This design was run with a modified .lib file in place of the original IHP SG13G2 PDK's. Gate delays, capacitances and power were changed (see the excerpt below), so these are not the results of the original IHP SG13G2. The PDK's .lef, .gds and wire RC files are unchanged.

## src/rtl/pipe_out_frame_tx.sv

```systemverilog
// ---------------------------------------------------------------------------
// pipe_out_frame_tx
//
// Buffers 128-bit result frames in a small FIFO and hands them out one
// 32-bit word per ep_read strobe to a pipe-out endpoint, most-significant
// word first. A one-cycle trigger pulse marks every accepted frame.
//
// Handshake: a frame is pushed on any cycle where frame_valid and
// frame_ready are both high; frame_ready depends on registered state only,
// and a producer seeing frame_ready low keeps frame_valid and frame_data
// stable until the push happens.
//
// Optional feature macro: PIPE_OUT_TX_ERR_CNT_EN
//   defined   -> err_count counts underflow reads, saturating at 16'hFFFF
//   undefined -> err_count is tied to zero
//
// Ports
//   clk              in   single clock (okClk domain)
//   rst              in   synchronous active-high reset
//   frame_data       in   128-bit frame, word3=[127:96] .. word0=[31:0]
//   frame_valid      in   producer offers frame_data
//   frame_ready      out  block can accept a frame this cycle
//   ep_read          in   pipe-out read strobe, one word per cycle
//   ep_datain        out  registered word returned to the endpoint
//   frame_avail_trig out  one-cycle pulse the cycle after each push
//   frame_count      out  frames stored, including a partially read head
//   underflow_err    out  sticky: a read happened while empty
//   err_count        out  number of underflow reads (see macro above)
// ---------------------------------------------------------------------------
module pipe_out_frame_tx #(
    parameter int DEPTH = 4
) (
    input  logic                     clk,
    input  logic                     rst,
    input  logic [127:0]             frame_data,
    input  logic                     frame_valid,
    output logic                     frame_ready,
    input  logic                     ep_read,
    output logic [31:0]              ep_datain,
    output logic                     frame_avail_trig,
    output logic [$clog2(DEPTH):0]   frame_count,
    output logic                     underflow_err,
    output logic [15:0]              err_count
);

    localparam int PW = $clog2(DEPTH);
    localparam int CW = PW + 1;

    logic [127:0]  r_mem [DEPTH];
    logic [PW-1:0] r_wr_ptr;
    logic [PW-1:0] r_rd_ptr;
    logic [CW-1:0] r_count;
    logic [1:0]    r_read_idx;
    logic [31:0]   r_datain;
    logic          r_trig;
    logic          r_underflow;

    logic          w_push;
    logic          w_empty;
    logic          w_rd;
    logic          w_pop;
    logic          w_underflow_rd;
    logic [31:0]   w_head_word;

    // Ready comes from the registered count only, so a pop in the same
    // cycle never opens the door early; the freed slot shows up next cycle.
    assign frame_ready    = (r_count < CW'(DEPTH)) && !rst;
    assign w_push         = frame_valid && frame_ready;
    assign w_empty        = (r_count == '0);
    assign w_rd           = ep_read && !w_empty;
    assign w_underflow_rd = ep_read && w_empty;
    assign w_pop          = w_rd && (r_read_idx == 2'd0);
    assign w_head_word    = r_mem[r_rd_ptr][{r_read_idx, 5'b0} +: 32];

    // Frame storage carries no reset; only the pointers/count define validity.
    always_ff @(posedge clk) begin
        if (w_push) begin
            r_mem[r_wr_ptr] <= frame_data;
        end
    end

    always_ff @(posedge clk) begin
        if (rst) begin
            r_wr_ptr    <= '0;
            r_rd_ptr    <= '0;
            r_count     <= '0;
            r_read_idx  <= 2'd3;
            r_datain    <= '0;
            r_trig      <= 1'b0;
            r_underflow <= 1'b0;
        end else begin
            r_trig <= w_push;

            if (w_push) begin
                r_wr_ptr <= r_wr_ptr + PW'(1);
            end

            // Reads address the head frame, word3 first; the word0 read pops.
            if (w_rd) begin
                r_datain <= w_head_word;
                if (w_pop) begin
                    r_read_idx <= 2'd3;
                    r_rd_ptr   <= r_rd_ptr + PW'(1);
                end else begin
                    r_read_idx <= r_read_idx - 2'd1;
                end
            end else if (w_underflow_rd) begin
                // A push landing this same cycle is not visible yet: no bypass.
                r_datain    <= '0;
                r_underflow <= 1'b1;
            end

            case ({w_push, w_pop})
                2'b10:   r_count <= r_count + CW'(1);
                2'b01:   r_count <= r_count - CW'(1);
                default: r_count <= r_count;
            endcase
        end
    end

`ifdef PIPE_OUT_TX_ERR_CNT_EN
    logic [15:0] r_err_cnt;

    always_ff @(posedge clk) begin
        if (rst) begin
            r_err_cnt <= '0;
        end else if (w_underflow_rd && (r_err_cnt != 16'hFFFF)) begin
            r_err_cnt <= r_err_cnt + 16'd1;
        end
    end

    assign err_count = r_err_cnt;
`else
    assign err_count = 16'd0;
`endif

    assign ep_datain        = r_datain;
    assign frame_avail_trig = r_trig;
    assign frame_count      = r_count;
    assign underflow_err    = r_underflow;

endmodule

```

## config.mk

```make
export PLATFORM = ihp-sg13g2
export DESIGN_NAME = pipe_out_frame_tx
export DESIGN_NICKNAME = d
export VERILOG_FILES = /design/src/rtl/pipe_out_frame_tx.sv
export SDC_FILE = /design/constraint.sdc
export NUM_CORES = 1
export LEC_CHECK = 0
export CORE_AREA = 25 25 292 295
export DETAILED_ROUTE_END_ITERATION = 10
export DIE_AREA = 0 0 317 320
export DONT_BUFFER_PORTS = 1
export LIB_FILES = /design/modified/sg13g2_stdcell_typ_1p20V_25C.lib
export PLACE_DENSITY = 0.9
export SLEW_MARGIN = 40
export SYNTH_ARGS = -nofsm -noshare
export SYNTH_HDL_FRONTEND = slang
export SYNTH_SLANG_ARGS = --single-unit
export TNS_END_PERCENT = 5
```

## constraint.sdc

```tcl
create_clock -name clk -period 1.65 [get_ports clk]
set_clock_uncertainty 0.1 [all_clocks]
set_input_delay 0.0825 -clock clk [delete_from_list [all_inputs] [get_ports clk]]
set_output_delay 0.0825 -clock clk [all_outputs]
set_load 0.02 [all_outputs]
```

## ihp-sg13g2_excerpts/config.mk

```make
# Excerpt of ihp-sg13g2/config.mk
# A value set with ?= is a default, which the design's own settings replace.
export DONT_USE_CELLS += \
sg13g2_lgcp_1 \
sg13g2_sighold \
sg13g2_slgcp_1 \
sg13g2_dfrbp_2
export IO_PLACER_V ?= Metal2
export IO_PLACER_H ?= Metal3
export CORE_MARGIN ?= 17.5
export PLACE_DENSITY ?= 0.65
export MIN_ROUTING_LAYER    ?= Metal2
export MAX_ROUTING_LAYER    ?= Metal5
```

## ihp-sg13g2_excerpts/tech.lef

```lef
# Excerpt of ihp-sg13g2/lef/sg13g2_tech.lef
LAYER Metal2
  TYPE ROUTING ;
  DIRECTION VERTICAL ;
  PITCH 0.48 ;
  WIDTH 0.20 ;
END Metal2
LAYER Metal3
  TYPE ROUTING ;
  DIRECTION HORIZONTAL ;
  PITCH 0.42 ;
  WIDTH 0.20 ;
END Metal3
LAYER Metal4
  TYPE ROUTING ;
  DIRECTION VERTICAL ;
  PITCH 0.48 ;
  WIDTH 0.20 ;
END Metal4
LAYER Metal5
  TYPE ROUTING ;
  DIRECTION HORIZONTAL ;
  PITCH 0.42 ;
  WIDTH 0.20 ;
END Metal5
# Excerpt of ihp-sg13g2/lef/sg13g2_stdcell.lef
SITE CoreSite
  CLASS CORE ;
  SIZE 0.48 BY 3.78 ;
END CoreSite
```

## ihp-sg13g2_excerpts/setRC.tcl

```tcl
# Excerpt of ihp-sg13g2/setRC.tcl
# kohm/um and pF/um, for estimates until the routed wires are extracted.
set_layer_rc -layer Metal2 -resistance 2.53519E-03 -capacitance 1.69121E-04
set_layer_rc -layer Metal3 -resistance 1.54329E-03 -capacitance 1.82832E-04
set_layer_rc -layer Metal4 -resistance 6.31424E-04 -capacitance 1.66454E-04
set_layer_rc -layer Metal5 -resistance 6.84051E-04 -capacitance 8.57431E-05
set_wire_rc -signal -resistance 2.07259E-03 -capacitance 1.73072E-04
set_wire_rc -clock -resistance 2.48603E-03 -capacitance 1.44812E-04
```

## ihp-sg13g2_excerpts/modified/cells.lib

```liberty
/* modified .lib: these are not the original PDK's values */
/* An excerpt, not the whole library; the values are the modified ones that the flow read. Cells:
   for some kinds of gate, the type with the most instances after synthesis of run 1. It also covers
   part of the worst setup path after synthesis of run 1. Some of that path's arcs have their delay
   table, with only the index points near the path's slews and loads. Where several tables fit an
   arc's edges, the slowest sets its delay; tables that set no delay on this path are left out.
   Further tables are examples, with their first few index points only. Other cells, attributes and
   tables are omitted. */
/* /design/modified/sg13g2_stdcell_typ_1p20V_25C.lib (modified) */
library (sg13g2_stdcell_typ_1p20V_25C) {
  delay_model : table_lookup;
  capacitive_load_unit (1,pf);
  leakage_power_unit : "1pW";
  time_unit : "1ns";
  voltage_unit : "1V";
  nom_voltage : 1.2;
  power_lut_template (POWER_7x7ds1) {
    variable_1 : input_transition_time;
    variable_2 : total_output_net_capacitance;
  }
  lu_table_template (TIMING_DELAY_7x7ds1) {
    variable_1 : input_net_transition;
    variable_2 : total_output_net_capacitance;
  }
  power_lut_template (passive_POWER_7x1ds1) {
    variable_1 : input_transition_time;
  }
  cell (sg13g2_a22oi_1) {
    area : 10.8486;
    cell_leakage_power : 265.232;
    pin (Y) {
      direction : "output";
      function : "!((A1*A2)+(B1*B2))";
      max_capacitance : 0.3;
      timing () {
        related_pin : "A1";
        timing_sense : negative_unate;
        timing_type : combinational;
        cell_rise (TIMING_DELAY_7x7ds1) {
          index_1 ("0.0186, 0.0966");
          index_2 ("0.001, 0.0234");
          values ( \
            "0.0281192, 0.096486", \
            "0.0426546, 0.113805" \
          );
        }
      }
    }
    pin (A1) {
      direction : "input";
      capacitance : 0.00353812;
    }
    pin (A2) {
      direction : "input";
      capacitance : 0.00352909;
    }
    pin (B1) {
      direction : "input";
      capacitance : 0.00346317;
    }
    pin (B2) {
      direction : "input";
      capacitance : 0.00343754;
    }
  }
  cell (sg13g2_and2_1) {
    area : 9.072;
    cell_leakage_power : 243.57;
    pin (X) {
      direction : "output";
      function : "(A*B)";
      max_capacitance : 0.3;
      timing () {
        related_pin : "A";
        timing_sense : positive_unate;
        timing_type : combinational;
        cell_rise (TIMING_DELAY_7x7ds1) {
          index_1 ("0.0186, 0.0966, 0.174");
          index_2 ("0.001, 0.0234, 0.039");
          values ( \
            "0.0344747, 0.0702426, 0.0929682", \
            "0.0512133, 0.0874874, 0.110173", \
            "0.0621977, 0.0989014, 0.121705" \
          );
        }
      }
    }
    pin (A) {
      direction : "input";
      capacitance : 0.00305107;
    }
    pin (B) {
      direction : "input";
      capacitance : 0.00304334;
    }
  }
  cell (sg13g2_buf_4) {
    area : 14.5152;
    pin (X) {
      direction : "output";
      function : "A";
      max_capacitance : 1.2;
      timing () {
        related_pin : "A";
        timing_sense : positive_unate;
        timing_type : combinational;
        cell_fall (TIMING_DELAY_7x7ds1) {
          index_1 ("0.0186, 0.0966");
          index_2 ("0.001, 0.0936");
          values ( \
            "0.0387157, 0.0785205", \
            "0.061904, 0.102334" \
          );
        }
      }
    }
    pin (A) {
      direction : "input";
      capacitance : 0.00381321;
    }
  }
  cell (sg13g2_buf_8) {
    area : 23.5872;
    cell_leakage_power : 935.132;
    pin (X) {
      direction : "output";
      function : "A";
      max_capacitance : 2.4;
      timing () {
        related_pin : "A";
        timing_sense : positive_unate;
        timing_type : combinational;
        cell_fall (TIMING_DELAY_7x7ds1) {
          index_1 ("0.0186, 0.0966");
          index_2 ("0.001, 0.1872, 0.312");
          values ( \
            "0.0390853, 0.0797221, 0.101867", \
            "0.0621228, 0.10351, 0.125692" \
          );
        }
      }
      internal_power () {
        related_pin : "A";
        rise_power (POWER_7x7ds1) {
          index_1 ("0.0186, 0.0966");
          index_2 ("0.001, 0.1872");
          values ( \
            "0.0719667, 0.0801975", \
            "0.0705491, 0.0762444" \
          );
        }
      }
    }
    pin (A) {
      direction : "input";
      capacitance : 0.00882275;
    }
  }
  cell (sg13g2_dfrbpq_1) {
    area : 48.9888;
    cell_leakage_power : 908.718;
    pin (Q) {
      direction : "output";
      function : "IQ";
      max_capacitance : 0.3;
      timing () {
        related_pin : "CLK";
        timing_sense : non_unate;
        timing_type : rising_edge;
        cell_fall (TIMING_DELAY_7x7ds1) {
          index_1 ("0.0186, 0.0966, 0.174");
          index_2 ("0.001, 0.0234, 0.039, 0.0648");
          values ( \
            "0.134228, 0.181933, 0.212046, 0.261747", \
            "0.166948, 0.214762, 0.244995, 0.29467", \
            "0.188944, 0.236733, 0.266933, 0.316592" \
          );
        }
      }
    }
    pin (CLK) {
      direction : "input";
      capacitance : 0.00293586;
      internal_power () {
        rise_power (passive_POWER_7x1ds1) {
          index_1 ("0.0186, 0.0966");
          values ( \
            "0.0203261, 0.0196153" \
          );
        }
      }
    }
    pin (D) {
      direction : "input";
      capacitance : 0.0015048;
    }
    pin (RESET_B) {
      direction : "input";
      capacitance : 0.00539186;
    }
    ff (IQ,IQN) {
      clear : "RESET_B'";
      clocked_on : "CLK";
      next_state : "D";
    }
  }
  cell (sg13g2_inv_1) {
    area : 5.4432;
    cell_leakage_power : 121.596;
    pin (Y) {
      direction : "output";
      function : "!(A)";
      max_capacitance : 0.3;
    }
    pin (A) {
      direction : "input";
      capacitance : 0.00358431;
    }
  }
  cell (sg13g2_inv_4) {
    area : 10.8864;
    pin (Y) {
      direction : "output";
      function : "!(A)";
      max_capacitance : 1.2;
      timing () {
        related_pin : "A";
        timing_sense : negative_unate;
        timing_type : combinational;
        cell_rise (TIMING_DELAY_7x7ds1) {
          index_1 ("0.0186, 0.0966, 0.174");
          index_2 ("0.001, 0.0936");
          values ( \
            "0.0128667, 0.0649954", \
            "0.0239208, 0.0976545", \
            "0.0292376, 0.123462" \
          );
        }
      }
    }
    pin (A) {
      direction : "input";
      capacitance : 0.0140264;
    }
  }
  cell (sg13g2_mux2_1) {
    area : 18.144;
    cell_leakage_power : 339.948;
    pin (X) {
      direction : "output";
      function : "(!S*A0)+(S*A1)";
      max_capacitance : 0.3;
      timing () {
        related_pin : "S";
        timing_sense : negative_unate;
        timing_type : combinational;
        when : "(A0 * !A1)";
        cell_rise (TIMING_DELAY_7x7ds1) {
          index_1 ("0.0186, 0.0966");
          index_2 ("0.001, 0.0234, 0.039");
          values ( \
            "0.0612479, 0.0979461, 0.121098", \
            "0.0788974, 0.115651, 0.13881" \
          );
        }
      }
      internal_power () {
        related_pin : "S";
        rise_power (POWER_7x7ds1) {
          index_1 ("0.0186, 0.0966, 0.174");
          index_2 ("0.001, 0.0234, 0.039");
          values ( \
            "0.0138875, 0.0144698, 0.0145119", \
            "0.0137477, 0.0143005, 0.0143898", \
            "0.0137, 0.0141444, 0.0142387" \
          );
        }
      }
    }
    pin (A0) {
      direction : "input";
      capacitance : 0.00275274;
    }
    pin (A1) {
      direction : "input";
      capacitance : 0.00285576;
    }
    pin (S) {
      direction : "input";
      capacitance : 0.00499981;
    }
  }
  cell (sg13g2_nand2_1) {
    area : 7.2576;
    cell_leakage_power : 103.182;
    pin (Y) {
      direction : "output";
      function : "!(A*B)";
      max_capacitance : 0.3;
    }
    pin (A) {
      direction : "input";
      capacitance : 0.00380943;
    }
    pin (B) {
      direction : "input";
      capacitance : 0.00393112;
    }
  }
  cell (sg13g2_nand2_2) {
    area : 10.8864;
    pin (Y) {
      direction : "output";
      function : "!(A*B)";
      max_capacitance : 0.6;
      timing () {
        related_pin : "B";
        timing_sense : negative_unate;
        timing_type : combinational;
        cell_fall (TIMING_DELAY_7x7ds1) {
          index_1 ("0.0186, 0.0966, 0.174");
          index_2 ("0.001, 0.0468");
          values ( \
            "0.0335398, 0.133185", \
            "0.0573555, 0.170153", \
            "0.0707263, 0.201703" \
          );
        }
      }
    }
    pin (A) {
      direction : "input";
      capacitance : 0.00738094;
    }
    pin (B) {
      direction : "input";
      capacitance : 0.00754133;
    }
  }
  cell (sg13g2_nor2_1) {
    area : 7.2576;
    cell_leakage_power : 150.092;
    pin (Y) {
      direction : "output";
      function : "!(A+B)";
      max_capacitance : 0.3;
    }
    pin (A) {
      direction : "input";
      capacitance : 0.00343597;
    }
    pin (B) {
      direction : "input";
      capacitance : 0.00329854;
    }
  }
  cell (sg13g2_nor2_2) {
    area : 10.8864;
    pin (Y) {
      direction : "output";
      function : "!(A+B)";
      max_capacitance : 0.3;
      timing () {
        related_pin : "A";
        timing_sense : negative_unate;
        timing_type : combinational;
        cell_rise (TIMING_DELAY_7x7ds1) {
          index_1 ("0.0186, 0.0966");
          index_2 ("0.0234, 0.039");
          values ( \
            "0.0775282, 0.110639", \
            "0.0999355, 0.133627" \
          );
        }
      }
    }
    pin (A) {
      direction : "input";
      capacitance : 0.00655775;
    }
    pin (B) {
      direction : "input";
      capacitance : 0.00633288;
    }
  }
  cell (sg13g2_o21ai_1) {
    area : 9.072;
    cell_leakage_power : 188.694;
    pin (Y) {
      direction : "output";
      function : "!((A1+A2)*B1)";
      max_capacitance : 0.3;
      timing () {
        related_pin : "A1";
        timing_sense : negative_unate;
        timing_type : combinational;
        cell_rise (TIMING_DELAY_7x7ds1) {
          index_1 ("0.0186, 0.0966, 0.174");
          index_2 ("0.001, 0.0234");
          values ( \
            "0.0621626, 0.207973", \
            "0.0886739, 0.23811", \
            "0.105912, 0.263901" \
          );
        }
      }
    }
    pin (A1) {
      direction : "input";
      capacitance : 0.00431558;
    }
    pin (A2) {
      direction : "input";
      capacitance : 0.00427597;
    }
    pin (B1) {
      direction : "input";
      capacitance : 0.00410833;
    }
  }
  cell (sg13g2_or3_1) {
    area : 12.7008;
    cell_leakage_power : 260.915;
    pin (X) {
      direction : "output";
      function : "(A+B+C)";
      max_capacitance : 0.3;
      timing () {
        related_pin : "A";
        timing_sense : positive_unate;
        timing_type : combinational;
        cell_rise (TIMING_DELAY_7x7ds1) {
          index_1 ("0.0186, 0.0966");
          index_2 ("0.001, 0.0234");
          values ( \
            "0.0380883, 0.0779962", \
            "0.0622108, 0.102351" \
          );
        }
      }
    }
    pin (A) {
      direction : "input";
      capacitance : 0.00308713;
    }
    pin (B) {
      direction : "input";
      capacitance : 0.00300788;
    }
    pin (C) {
      direction : "input";
      capacitance : 0.00285967;
    }
  }
  cell (sg13g2_tiehi) {
    area : 7.2576;
    cell_leakage_power : 83.0345;
    pin (L_HI) {
      direction : "output";
      function : "1";
    }
  }
  cell (sg13g2_xnor2_1) {
    area : 14.5152;
    cell_leakage_power : 253.197;
    pin (Y) {
      direction : "output";
      function : "!(A^B)";
      max_capacitance : 0.3;
      timing () {
        related_pin : "A";
        timing_sense : non_unate;
        timing_type : combinational;
        cell_rise (TIMING_DELAY_7x7ds1) {
          index_1 ("0.0186, 0.0966");
          index_2 ("0.001, 0.0234, 0.039");
          values ( \
            "0.0402531, 0.137947, 0.204497", \
            "0.060634, 0.161751, 0.22857" \
          );
        }
      }
    }
    pin (A) {
      direction : "input";
      capacitance : 0.00562179;
    }
    pin (B) {
      direction : "input";
      capacitance : 0.00508831;
    }
  }
}
```

Results with the modified .lib:
== Cells and area after synthesis of run 1, for the excerpt's cell types ==
{| class="wikitable"
|+ Cells by type
! cell !! number !! area of all instances (µm²)
|-
| dfrbpq_1 || 557 || 27286.8
|-
| mux2_1 || 552 || 10015.5
|-
| nand2_1 || 65 || 471.7
|-
| buf_8 || 39 || 919.9
|-
| buf_4 || 31 || 450.0
|-
| a22oi_1 || 27 || 292.9
|-
| o21ai_1 || 13 || 117.9
|-
| nor2_1 || 13 || 94.3
|-
| xnor2_1 || 6 || 87.1
|-
| and2_1 || 4 || 36.3
|-
| inv_1 || 3 || 16.3
|-
| nand2_2 || 2 || 21.8
|-
| nor2_2 || 2 || 21.8
|-
| or3_1 || 1 || 12.7
|-
| inv_4 || 1 || 10.9
|-
| tiehi || 1 || 7.3
|-
| other types (18) || 275 || 5913.1
|-
| total || 1592 || 45776.3
|}

== Slew, load and delay along the worst setup path after synthesis of run 1 ==
No wires, ideal clock.

* Path type: reg-to-reg
* Clock arrival at the launching flip-flop: 0.0000 ns

{| class="wikitable"
|+ Arc by arc
! cell !! arc !! edge in and out !! slew at the input (ns) !! load capacitance (pF) !! cell delay (ns)
|-
| dfrbpq_1 || CLK to Q || rise to fall || 0.0000 || 0.0236 || 0.1746
|-
| buf_4 || A to X || fall to fall || 0.0691 || 0.0214 || 0.0626
|-
| nor2_2 || A to Y || fall to rise || 0.0203 || 0.0279 || 0.0875
|-
| nand2_2 || B to Y || rise to fall || 0.0955 || 0.0210 || 0.1062
|-
| inv_4 || A to Y || fall to rise || 0.0790 || 0.0312 || 0.0439
|-
| nand3b_1 || C to Y || rise to fall || 0.0375 || 0.0036 || 0.0826
|-
| buf_4 || A to X || fall to fall || 0.0616 || 0.0283 || 0.0633
|-
| buf_8 || A to X || fall to fall || 0.0232 || 0.0694 || 0.0554
|-
| buf_8 || A to X || fall to fall || 0.0256 || 0.0495 || 0.0518
|-
| mux2_1 || S to X || fall to rise || 0.0212 || 0.0015 || 0.0626
|}

* Data arrival time: 0.7904 ns
* Required time: 1.4510 ns
* Setup slack: 0.6606 ns

Results with the modified .lib:
==> results_tabular.tex, run 1 <==
\begin{tabular}{lr}
\hline
Metric & Value \\
\hline
\multicolumn{2}{l}{\textbf{Clocking}} \\
\quad TritonCTS buffer count & 87 \\
\quad Count of instances resized after the clock tree is built & 0 \\
\quad Clock buffer depth & 3 \\
\quad Root cell of the clock tree & buf\_8 \\
\quad Clock transition at the register clock pins on the worst setup and hold paths after CTS & 0.02 ns \\
\quad Number of post-CTS setup repair buffers & 0 \\
\quad Hold Buf Count CTS & 132 \\
\quad H-tree level count & 4 \\
\quad Clock Latency Late Sink & 0.25 ns \\
\quad Num Clock Sinks & 557 \\
\quad Clock tree from TritonCTS & built \\
\multicolumn{2}{l}{\textbf{Timing}} \\
\quad Transition time at the pin with the least slew margin & 0.373 ns \\
\quad Hold Violations, Final & 0 \\
\quad Post-route clock period utilization & 95.1\% \\
\quad Smallest setup slack after layout & 0.0809 ns \\
\quad Normalized max-slew margin & 85.1\% \\
\quad Max Fclk & 0.637 GHz \\
\quad Number of pins with negative max-slew slack in the final report & 0 \\
\quad Post-layout min period & 1.57 ns \\
\quad Max-fanout violation count & 1 \\
\quad Unrepaired setup endpoints after global routing & false \\
\quad Setup tns final & 0 ns \\
\quad Final setup vio count & 0 \\
\quad Tightest hold margin & 0.0353 ns \\
\multicolumn{2}{l}{\textbf{Min path}} \\
\quad Endpoint of the worst hold-timing path & ep\_datain[23] \\
\quad Hold Crit Depth & 4 \\
\quad Worst Hold Class & in2reg \\
\quad Launch point of the worst hold path & ep\_read \\
\multicolumn{2}{l}{\textbf{Power}} \\
\quad Power per cell area & 1180 nW/µm² \\
\quad IR drop worst, VDD & 16,700 µV \\
\quad Static leakage & 2.20 µW \\
\multicolumn{2}{l}{\textbf{Floorplan}} \\
\quad Tap Count & 0 \\
\quad I/O pin count & 186 \\
\quad Core area & 71,500 µm² \\
\quad Std-Cell Rows & 71 \\
\quad Overall die width & 317 µm \\
\quad DIE AREA & 101,000 µm² \\
\quad Initial standard-cell utilization of the core & 64.0\% \\
\quad Die height & 320 µm \\
\multicolumn{2}{l}{\textbf{Setup path}} \\
\quad Worst Path Max Fanout & 8 \\
\quad Element type at the critical path start & input port \\
\quad Worst Reg2Reg Path Length in Cells & 7 \\
\quad Type of the setup path with the least slack & in2reg \\
\quad Critical R2R Capture & ep\_datain[9] \\
\quad Kind of end point of the critical path & flop \\
\quad Required time of the worst setup path & 1.69 ns \\
\quad Max stage delay on crit path & 0.25 ns \\
\quad Ordered list of cells on the worst path & dlygate4sd3\_1 -> dlygate4sd3\_1 -> buf\_1 -> nor2\_2 -> nand2\_2 -> inv\_4 -> nand3\_1 -> buf\_8 -> buf\_1 -> buf\_2 -> mux2\_1 \\
\quad Flop-to-flop setup slack & 0.23 ns \\
\quad Arrival time of data at the critical path endpoint & 1.61 ns \\
\quad Master of the slowest instance on the critical path & dlygate4sd3\_1 \\
\multicolumn{2}{l}{\textbf{Placed design}} \\
\quad Port buffer count & 0 \\
\quad HPWL Detailed & 64,600 µm \\
\quad Final GP Congestion & 0.508 \\
\quad Worst Setup Slack post-DPL & 0.315 ns \\
\multicolumn{2}{l}{\textbf{Drt}} \\
\quad Starting DRT DRC Count & 899 \\
\quad Total wirelength of the detailed-routed design & 91,800 µm \\
\quad Vias after detailed routing & 15,632 \\
\quad Antenna-violating nets left & 0 \\
\quad Vias per std cell & 6.40 \\
\quad Post-DR wirelength/cell & 37.6 µm \\
\quad Number of remaining DRC errors & 0 \\
\quad Count of TritonRoute iterations in the first routing pass & 5 \\
\multicolumn{2}{l}{\textbf{Final layout}} \\
\quad Share of post-route cells with drive strength above 1 & 5.61\% \\
\quad Core occupancy in the finished layout & 78.4\% \\
\quad Antenna Cells & 0 \\
\quad Number of nets in the finished design & 2,564 \\
\quad Area growth syn-to-layout & 22.5\% \\
\multicolumn{2}{l}{\textbf{Run status}} \\
\quad Run status & finished with violations \\
\quad Violated checks & fanout limit \\
\multicolumn{2}{l}{\textbf{GRT}} \\
\quad Number of antenna violations at the first check in global routing & 1 \\
\quad Wire length of the first global-routing pass & 136,000 µm \\
\quad Via count of the first global-routing pass & 16,681 \\
\quad Pin count of the biggest net entering global routing & 17 \\
\quad Total Routing Usage GR & 11.6\% \\
\quad GR Overflow Total & 0 \\
\multicolumn{2}{l}{\textbf{Logic synthesis}} \\
\quad Mean Syn Cell Area & 28.8 µm² \\
\quad Number of distinct library cells after synthesis & 34 \\
\quad Yosys Warn Count & 1 \\
\quad Number of standard cells after synthesis & 1,592 \\
\quad Cell area after technology mapping & 45,800 µm² \\
\quad Seq cells post-synth & 557 \\
\quad Dominant register cell in the synthesized netlist & dfrbpq\_1 \\
\quad Portion of the post-synthesis area used by sequential elements & 59.6\% \\
\multicolumn{2}{l}{\textbf{Job}} \\
\quad Max-cap viol count & 0 \\
\hline
\end{tabular}
where the power goes:
part | internal [µW] | switching, µW
combinational | 3180 | 1210
sequential | 39800 | 1010
clock | 16700 | 4320
total | 59700 | 6540
state kept, by name, summed over array words and instances (netlist names), named ones only:
register / flops
frame_avail_trig: 1
underflow_err: 1
r_read_idx: 2
r_mem: 512
frame_count: 3
ep_datain: 32
r_wr_ptr: 2
r_rd_ptr: 2
cell families (layout without fill, tap and decap cells):
group | Yosys count | in the layout | share of synthesized area (%)
flops | 557 | 557 | 59.6
compound gates | 58 | 58 | 1.30
other cells | 2 | 573 | 0.0317
simple gates | 159 | 159 | 2.96
mux | 670 | 670 | 31.7
buf+inv | 140 | 418 | 4.21
xor+xnor | 6 | 6 | 0.190
through the flow:
| stage | power (µW) | cells | instance area [µm²] |
|---|---|---|---|
| after floorplan | 44000 | 2163 | 49900 |
| after global placement | 44500 | 2208 | 49500 |
| after detailed placement | 44700 | 2208 | 49500 |
| after CTS | 66000 | 2438 | 56100 |
| after global routing | 67100 | 2441 | 56100 |
| final | 66200 | 2441 | 56100 |
cells in the mapped netlist (2+ instances only):
library cell / number / area (µm²)
o21ai_1: 13 / 118
nor2_2: 2 / 21.8
nor2b_1: 11 / 99.8
xnor2_1: 6 / 87.1
nand2b_1: 7 / 63.5
inv_1: 3 / 16.3
buf_4: 31 / 450
nand3_1: 34 / 308
nand4_1: 2 / 21.8
nor3_1: 5 / 45.4
and2_1: 4 / 36.3
nand3b_1: 5 / 63.5
nor2_1: 13 / 94.3
dfrbpq_1: 557 / 27300
a22oi_1: 27 / 293
mux4_1: 118 / 4500
buf_8: 39 / 920
buf_1: 39 / 283
nand2_1: 65 / 472
a221oi_1: 3 / 43.5
a21oi_1: 14 / 127
nand2_2: 2 / 21.8
buf_2: 27 / 245
nor4_1: 4 / 43.5
mux2_1: 552 / 10000
metal layers:
layer   track usage, %  share of wire, %  vias up  wire, µm
Metal5               0             0.021        -        19
Metal3            17.1                42      485     38100
Metal4           0.338               3.8        2      3520
Metal2            30.3                55     7576     50100
Metal1               -                 -     7569         -
layout by cell type, fill, tap and decap left out, types with 14 or more instances in the layout:
master / synthesis / final
dfrbpq_1: 557 / 557
tiehi: 1 / 557
mux2_1: 552 / 552
buf_1: 39 / 151
dlygate4sd3_1: 0 / 133
mux4_1: 118 / 118
buf_16: 0 / 96
nand2_1: 65 / 65
nand3_1: 34 / 34
a22oi_1: 27 / 27
buf_2: 27 / 20
tielo: 1 / 16
a21oi_1: 14 / 14
layout make-up:
class	count	area, µm²
repair buffers	316	3660
clock buffers	98	4400
inverters	4	27.2
multi-input cells	893	16600
flip-flops and latches	557	27300
tie cells	573	4160
fillers	2241	15400
how the worst max path moves through the flow:
stage,depth (start not counted),slack (ns),start,endpoint
after floorplan,9,0.66,frame_count[2],r_mem[1][100]
after global placement,8,0.33,frame_count[2],r_mem[2][101]
after detailed placement,8,0.31,frame_count[2],r_mem[3][7]
after CTS,7,0.26,flop,ep_datain[9]
after global routing,11,0.05,rst,r_mem[2][104]
final,11,0.08,rst,r_mem[3][39]
critical path: cells and delay by family:
kind | cells | cell delay, ns
buf+inv | 7 | 0.94
mux | 1 | 0.08
simple gates | 3 | 0.51
Power figures use the tool's default switching activity.
==> run 2: changes to the inputs <==
--- a/config.mk
+++ b/config.mk
@@ -11,6 +11,7 @@
 export DONT_BUFFER_PORTS = 1
 export LIB_FILES = /design/modified/sg13g2_stdcell_typ_1p20V_25C.lib
 export PLACE_DENSITY = 0.9
+export SETUP_SLACK_MARGIN = 0.3
 export SLEW_MARGIN = 40
 export SYNTH_ARGS = -nofsm -noshare
 export SYNTH_HDL_FRONTEND = slang
Results with the modified .lib:
==> results_tabular.tex, run 2 (synthesized netlist as in run 1, its figures left out) <==
\begin{tabular}{lr}
\hline
Metric & Value \\
\hline
\multicolumn{2}{l}{\textbf{Power}} \\
\quad IR drop worst, VDD & 15,800 µV \\
\quad Static leakage & 2.19 µW \\
\quad Power per cell area & 1180 nW/µm² \\
\multicolumn{2}{l}{\textbf{Placed design}} \\
\quad Worst Setup Slack post-DPL & 0.315 ns \\
\quad Port buffer count & 0 \\
\quad Number of placed instances with taps included & 2,208 \\
\quad HPWL Detailed & 64,600 µm \\
\quad Final GP Congestion & 0.508 \\
\multicolumn{2}{l}{\textbf{Floorplan}} \\
\quad I/O pin count & 186 \\
\quad Tap Count & 0 \\
\quad Die height & 320 µm \\
\quad DIE AREA & 101,000 µm² \\
\quad Std-Cell Rows & 71 \\
\quad Initial standard-cell utilization of the core & 64.0\% \\
\quad Core area & 71,500 µm² \\
\quad Overall die width & 317 µm \\
\multicolumn{2}{l}{\textbf{Setup path}} \\
\quad Required time of the worst setup path & 1.69 ns \\
\quad Master of the slowest instance on the critical path & dfrbpq\_2 \\
\quad Kind of end point of the critical path & flop \\
\quad Max stage delay on crit path & 0.21 ns \\
\quad Number of buffer and inverter stages on the critical path & 4 \\
\quad Ordered list of cells on the worst path & nor2\_2 -> nand2\_2 -> buf\_4 -> nor3\_1 -> buf\_4 -> buf\_1 -> buf\_1 -> mux2\_1 \\
\quad Worst Path Max Fanout & 8 \\
\quad Element type at the critical path start & flop \\
\quad Type of the setup path with the least slack & reg2reg \\
\quad Arrival time of data at the critical path endpoint & 1.35 ns \\
\quad Top delay family on crit path & buffers and inverters \\
\multicolumn{2}{l}{\textbf{Drt}} \\
\quad Starting DRT DRC Count & 951 \\
\quad Post-DR wirelength/cell & 38.0 µm \\
\quad Vias after detailed routing & 15,799 \\
\quad Vias per std cell & 6.44 \\
\quad Antenna-violating nets left & 0 \\
\quad Count of TritonRoute iterations in the first routing pass & 5 \\
\quad Total wirelength of the detailed-routed design & 93,300 µm \\
\quad Number of remaining DRC errors & 0 \\
\multicolumn{2}{l}{\textbf{Timing}} \\
\quad Hold Violations, Final & 0 \\
\quad Post-route clock period utilization & 79.4\% \\
\quad Max Fclk & 0.763 GHz \\
\quad Setup tns final & 0 ns \\
\quad Final setup vio count & 0 \\
\quad Tightest hold margin & 0.0330 ns \\
\quad Number of pins with negative max-slew slack in the final report & 0 \\
\quad Post-layout min period & 1.31 ns \\
\quad Transition time at the pin with the least slew margin & 0.280 ns \\
\quad Normalized max-slew margin & 88.8\% \\
\quad Max-fanout violation count & 1 \\
\quad Unrepaired setup endpoints after global routing & false \\
\quad Smallest setup slack after layout & 0.340 ns \\
\multicolumn{2}{l}{\textbf{Final layout}} \\
\quad Flip-flop count of the largest register after layout & 512 \\
\quad Share of post-route cells with drive strength above 1 & 5.79\% \\
\quad Most common cell after layout, fill and taps aside & tiehi \\
\quad Core occupancy in the finished layout & 78.7\% \\
\quad Highest-count cells in the layout ignoring fill and taps & tiehi, dfrbpq\_1, mux2\_1 \\
\quad Area growth syn-to-layout & 22.9\% \\
\quad Number of nets in the finished design & 2,577 \\
\quad Antenna Cells & 0 \\
\quad Final cell count without fillers & 2,454 \\
\quad Largest register by flop count & r\_mem \\
\multicolumn{2}{l}{\textbf{Clocking}} \\
\quad Clock Latency Late Sink & 0.25 ns \\
\quad Clock buffer depth & 3 \\
\quad H-tree level count & 4 \\
\quad Clock tree from TritonCTS & built \\
\quad Clock transition at the register clock pins on the worst setup and hold paths after CTS & 0.02 ns \\
\quad TritonCTS buffer count & 87 \\
\quad Root cell of the clock tree & buf\_8 \\
\quad Num Clock Sinks & 557 \\
\multicolumn{2}{l}{\textbf{GRT}} \\
\quad Wire length of the first global-routing pass & 138,000 µm \\
\quad GR Overflow Total & 0 \\
\quad Total Routing Usage GR & 11.8\% \\
\quad Via count of the first global-routing pass & 16,808 \\
\quad Number of antenna violations at the first check in global routing & 0 \\
\quad Pin count of the biggest net entering global routing & 17 \\
\multicolumn{2}{l}{\textbf{Job}} \\
\quad Max-cap viol count & 0 \\
\multicolumn{2}{l}{\textbf{Run status}} \\
\quad Run status & finished with violations \\
\quad Violated checks & fanout limit \\
\multicolumn{2}{l}{\textbf{Min path}} \\
\quad Worst Hold Class & in2reg \\
\hline
\end{tabular}
## run 2: changes by cell type in the layout (fill, tap and decap cells not counted), sizes merged
cell / previous run / this run
buf: 281 / 286
dlygate4sd3: 133 / 141
## run 2: final cells by class
class                      instances  area, µm²
timing repair buffer             329       3840
clock buffer                      98       4400
inverter                           4       27.2
sequential                       557      27300
multi-input combinational        893      16600
fill                            2215      15200
tie                              573       4160
## run 2: path summary, 6_finish.rpt
path / startpoint / end / slack (ns) / cells past startpoint
max: frame_count[2] / r_mem[0][45] / 0.34 / 8
min: rst / ep_datain[18] / 0.03 / 4
max reg2reg: frame_count[2] / r_mem[0][45] / 0.34 / 8
min reg2reg: r_mem[0][127] / r_mem[0][127] / 0.13 / 1
## run 2: what timing repair did
action | CTS | global route
pin swaps | 0 | 1
gates resized for setup | 0 | 2
hold endpoints to repair | 530 | 3
hold buffers | 139 | 2
setup buffers | 2 | 4
setup endpoints to repair | 23 | 360
## run 2: report_power, final
group / switching, µW / internal (µW)
clock: 4320 / 16700
sequential: 1010 / 39800
combinational: 1220 / 3210
## run 2: tightest hold or removal path, stage by stage
cell and delay [ns]:
nor4_1 0.03, buf_1 0.11, a22oi_1 0.05, nand3_1 0.07
## run 2: routing by layer
layer / wire (µm) / track usage, %
Metal5: 55 / 0
Metal4: 4170 / 0.526
Metal3: 38300 / 17.2
Metal2: 50800 / 30.8
## run 2: stage by stage
stage          instance area [µm²]  power (µW)
3_3_place_gp                 49500       44500
4_1_cts                      56200       66100
5_1_grt                      56300       67200
3_5_place_dp                 49500       44700
2_1_floorplan                49900       44000
6_report                     56300       66300
==> run 3: changes to the inputs <==
--- a/config.mk
+++ b/config.mk
@@ -5,12 +5,12 @@
 export SDC_FILE = /design/constraint.sdc
 export NUM_CORES = 1
 export LEC_CHECK = 0
-export CORE_AREA = 25 25 292 295
+export CORE_AREA = 25 25 298 301
 export DETAILED_ROUTE_END_ITERATION = 10
-export DIE_AREA = 0 0 317 320
+export DIE_AREA = 0 0 323 326
 export DONT_BUFFER_PORTS = 1
 export LIB_FILES = /design/modified/sg13g2_stdcell_typ_1p20V_25C.lib
-export PLACE_DENSITY = 0.9
+export PLACE_DENSITY = 0.87
 export SETUP_SLACK_MARGIN = 0.3
 export SLEW_MARGIN = 40
 export SYNTH_ARGS = -nofsm -noshare
==> constraint.sdc (replaced) <==
create_clock -name clk -period 1.25 [get_ports clk]
set_clock_uncertainty 0.1 [all_clocks]
set_input_delay 0.0625 -clock clk [delete_from_list [all_inputs] [get_ports clk]]
set_output_delay 0.0625 -clock clk [all_outputs]
set_load 0.02 [all_outputs]
Results with the modified .lib:
==> results_tabular.tex, run 3 (synthesized netlist as in run 1, its figures left out) <==
\begin{tabular}{lr}
\hline
Metric & Value \\
\hline
\multicolumn{2}{l}{\textbf{Run status}} \\
\quad Run status & finished with violations \\
\quad Violated checks & fanout limit \\
\multicolumn{2}{l}{\textbf{Final layout}} \\
\quad Flip-flop count of the largest register after layout & 512 \\
\quad Highest-count cells in the layout ignoring fill and taps & tiehi, dfrbpq\_1, mux2\_1 \\
\quad Largest register by flop count & r\_mem \\
\quad Area growth syn-to-layout & 25.8\% \\
\quad Antenna Cells & 0 \\
\quad Final cell count without fillers & 2,503 \\
\quad Most common cell after layout, fill and taps aside & tiehi \\
\quad Share of post-route cells with drive strength above 1 & 10.1\% \\
\quad Final std cell area, no fill & 57,600 µm² \\
\quad Number of nets in the finished design & 2,626 \\
\multicolumn{2}{l}{\textbf{Timing}} \\
\quad Transition time at the pin with the least slew margin & 0.184 ns \\
\quad Max Fclk & 0.861 GHz \\
\quad Unrepaired setup endpoints after global routing & true \\
\quad Post-route clock period utilization & 92.9\% \\
\quad Hold Violations, Final & 0 \\
\quad Number of pins with negative max-slew slack in the final report & 0 \\
\quad Max-fanout violation count & 1 \\
\quad Setup tns final & 0 ns \\
\quad Final setup vio count & 0 \\
\quad Post-layout min period & 1.16 ns \\
\quad Normalized max-slew margin & 92.7\% \\
\multicolumn{2}{l}{\textbf{Job}} \\
\quad Max-cap viol count & 0 \\
\multicolumn{2}{l}{\textbf{Floorplan}} \\
\quad Initial standard-cell utilization of the core & 61.8\% \\
\quad DIE AREA & 105,000 µm² \\
\quad Std-Cell Rows & 72 \\
\quad Tap Count & 0 \\
\quad Core area & 74,100 µm² \\
\quad Overall die width & 323 µm \\
\quad I/O pin count & 186 \\
\quad Die height & 326 µm \\
\multicolumn{2}{l}{\textbf{GRT}} \\
\quad GR Overflow Total & 0 \\
\quad Wire length of the first global-routing pass & 138,000 µm \\
\quad Number of antenna violations at the first check in global routing & 1 \\
\quad Pin count of the biggest net entering global routing & 19 \\
\quad Via count of the first global-routing pass & 16,859 \\
\quad Total Routing Usage GR & 11.4\% \\
\multicolumn{2}{l}{\textbf{Setup path}} \\
\quad Arrival time of data at the critical path endpoint & 1.19 ns \\
\quad Required time of the worst setup path & 1.28 ns \\
\quad Type of the setup path with the least slack & reg2reg \\
\quad Element type at the critical path start & flop \\
\quad Worst Path Max Fanout & 7 \\
\quad Kind of end point of the critical path & flop \\
\multicolumn{2}{l}{\textbf{Drt}} \\
\quad Count of TritonRoute iterations in the first routing pass & 4 \\
\quad Vias after detailed routing & 15,961 \\
\quad Post-DR wirelength/cell & 38.1 µm \\
\quad Antenna-violating nets left & 0 \\
\quad Number of remaining DRC errors & 0 \\
\quad Vias per std cell & 6.38 \\
\quad Total wirelength of the detailed-routed design & 95,400 µm \\
\quad Starting DRT DRC Count & 1,017 \\
\multicolumn{2}{l}{\textbf{Power}} \\
\quad Static leakage & 2.34 µW \\
\quad Power per cell area & 1520 nW/µm² \\
\quad IR drop worst, VDD & 21,700 µV \\
\multicolumn{2}{l}{\textbf{Placed design}} \\
\quad HPWL Detailed & 65,000 µm \\
\quad Final GP Congestion & 0.538 \\
\quad Area after DPL & 49,900 µm² \\
\quad Number of placed instances with taps included & 2,236 \\
\quad Port buffer count & 0 \\
\multicolumn{2}{l}{\textbf{Clocking}} \\
\quad Clock tree from TritonCTS & built \\
\quad TritonCTS buffer count & 87 \\
\quad Clock buffer depth & 3 \\
\quad Clock Latency Late Sink & 0.24 ns \\
\quad Clock transition at the register clock pins on the worst setup and hold paths after CTS & 0.02 ns \\
\quad Root cell of the clock tree & buf\_8 \\
\quad H-tree level count & 4 \\
\quad Num Clock Sinks & 557 \\
\multicolumn{2}{l}{\textbf{Min path}} \\
\quad Worst Hold Class & in2reg \\
\hline
\end{tabular}
-- run 3: cell types whose count changed in the layout (fill, tap and decap cells not counted), sizes merged --
cell | before | now
buf | 286 | 341
dlygate4sd3 | 141 | 135
-- run 3: timing repair --
item                                    in CTS  in global routing
endpoints found under the setup margin     548                556
hold buffers                               134                  1
pin swaps                                    4                 11
setup buffers                               14                 17
cloned                                       0                  0
resized for setup                           75                 59
endpoints found under the hold margin      536                  1
-- run 3: path summary, 6_finish.rpt --
kind                   startpoint             to  slack, ns  depth (start not counted)
setup / recovery   frame_count[2]  ep_datain[23]       0.09                          7
hold / removal    frame_data[113]  r_mem[3][113]       0.06                          2
setup reg to reg   frame_count[2]  ep_datain[23]       0.09                          7
hold reg to reg      r_mem[2][89]   r_mem[2][89]       0.13                          1
-- run 3: worst max-delay path: stages, from the launching register on --
cell and delay, ns:
dfrbpq_2 0.22, nor3_2 0.05, buf_1 0.05, buf_2 0.05
nor2_1 0.15, buf_1 0.15, nand2_1 0.17, nand3_1 0.11
-- run 3: cell type report --
class	count	area (µm²)
Timing Repair Buffer	378	5070
Fill cell	2366	16500
Sequential cell	557	27300
Multi-Input combinational cell	893	16600
Tie cell	573	4160
Inverter	4	39.9
Clock buffer	98	4400
-- run 3: per-layer routing --
metal   up-vias  wire length, µm  track usage, %
Metal4        5             3990           0.388
Metal5        -               47               0
Metal1     7711                -               -
Metal2     7739            51900            28.9
Metal3      506            39500            17.3
-- run 3: power breakdown --
part           switching (µW)  internal [µW]
registers                1350          52600
logic                    1660           4430
clock network            5710          22000
-- run 3: per-stage QoR --
stage	setup slack [ns]	power [µW]	hold slack (ns)	utilization [%]
after floorplan	0.289	58100	0.0425	-
after global placement	0.136	58800	0.0157	67.4
after detailed placement	0.0709	59100	0.0166	67.4
after CTS	0.182	87300	0.00433	76.9
after global routing	0.0391	89000	0.0197	77.7
final	0.0892	87800	0.0565	77.7
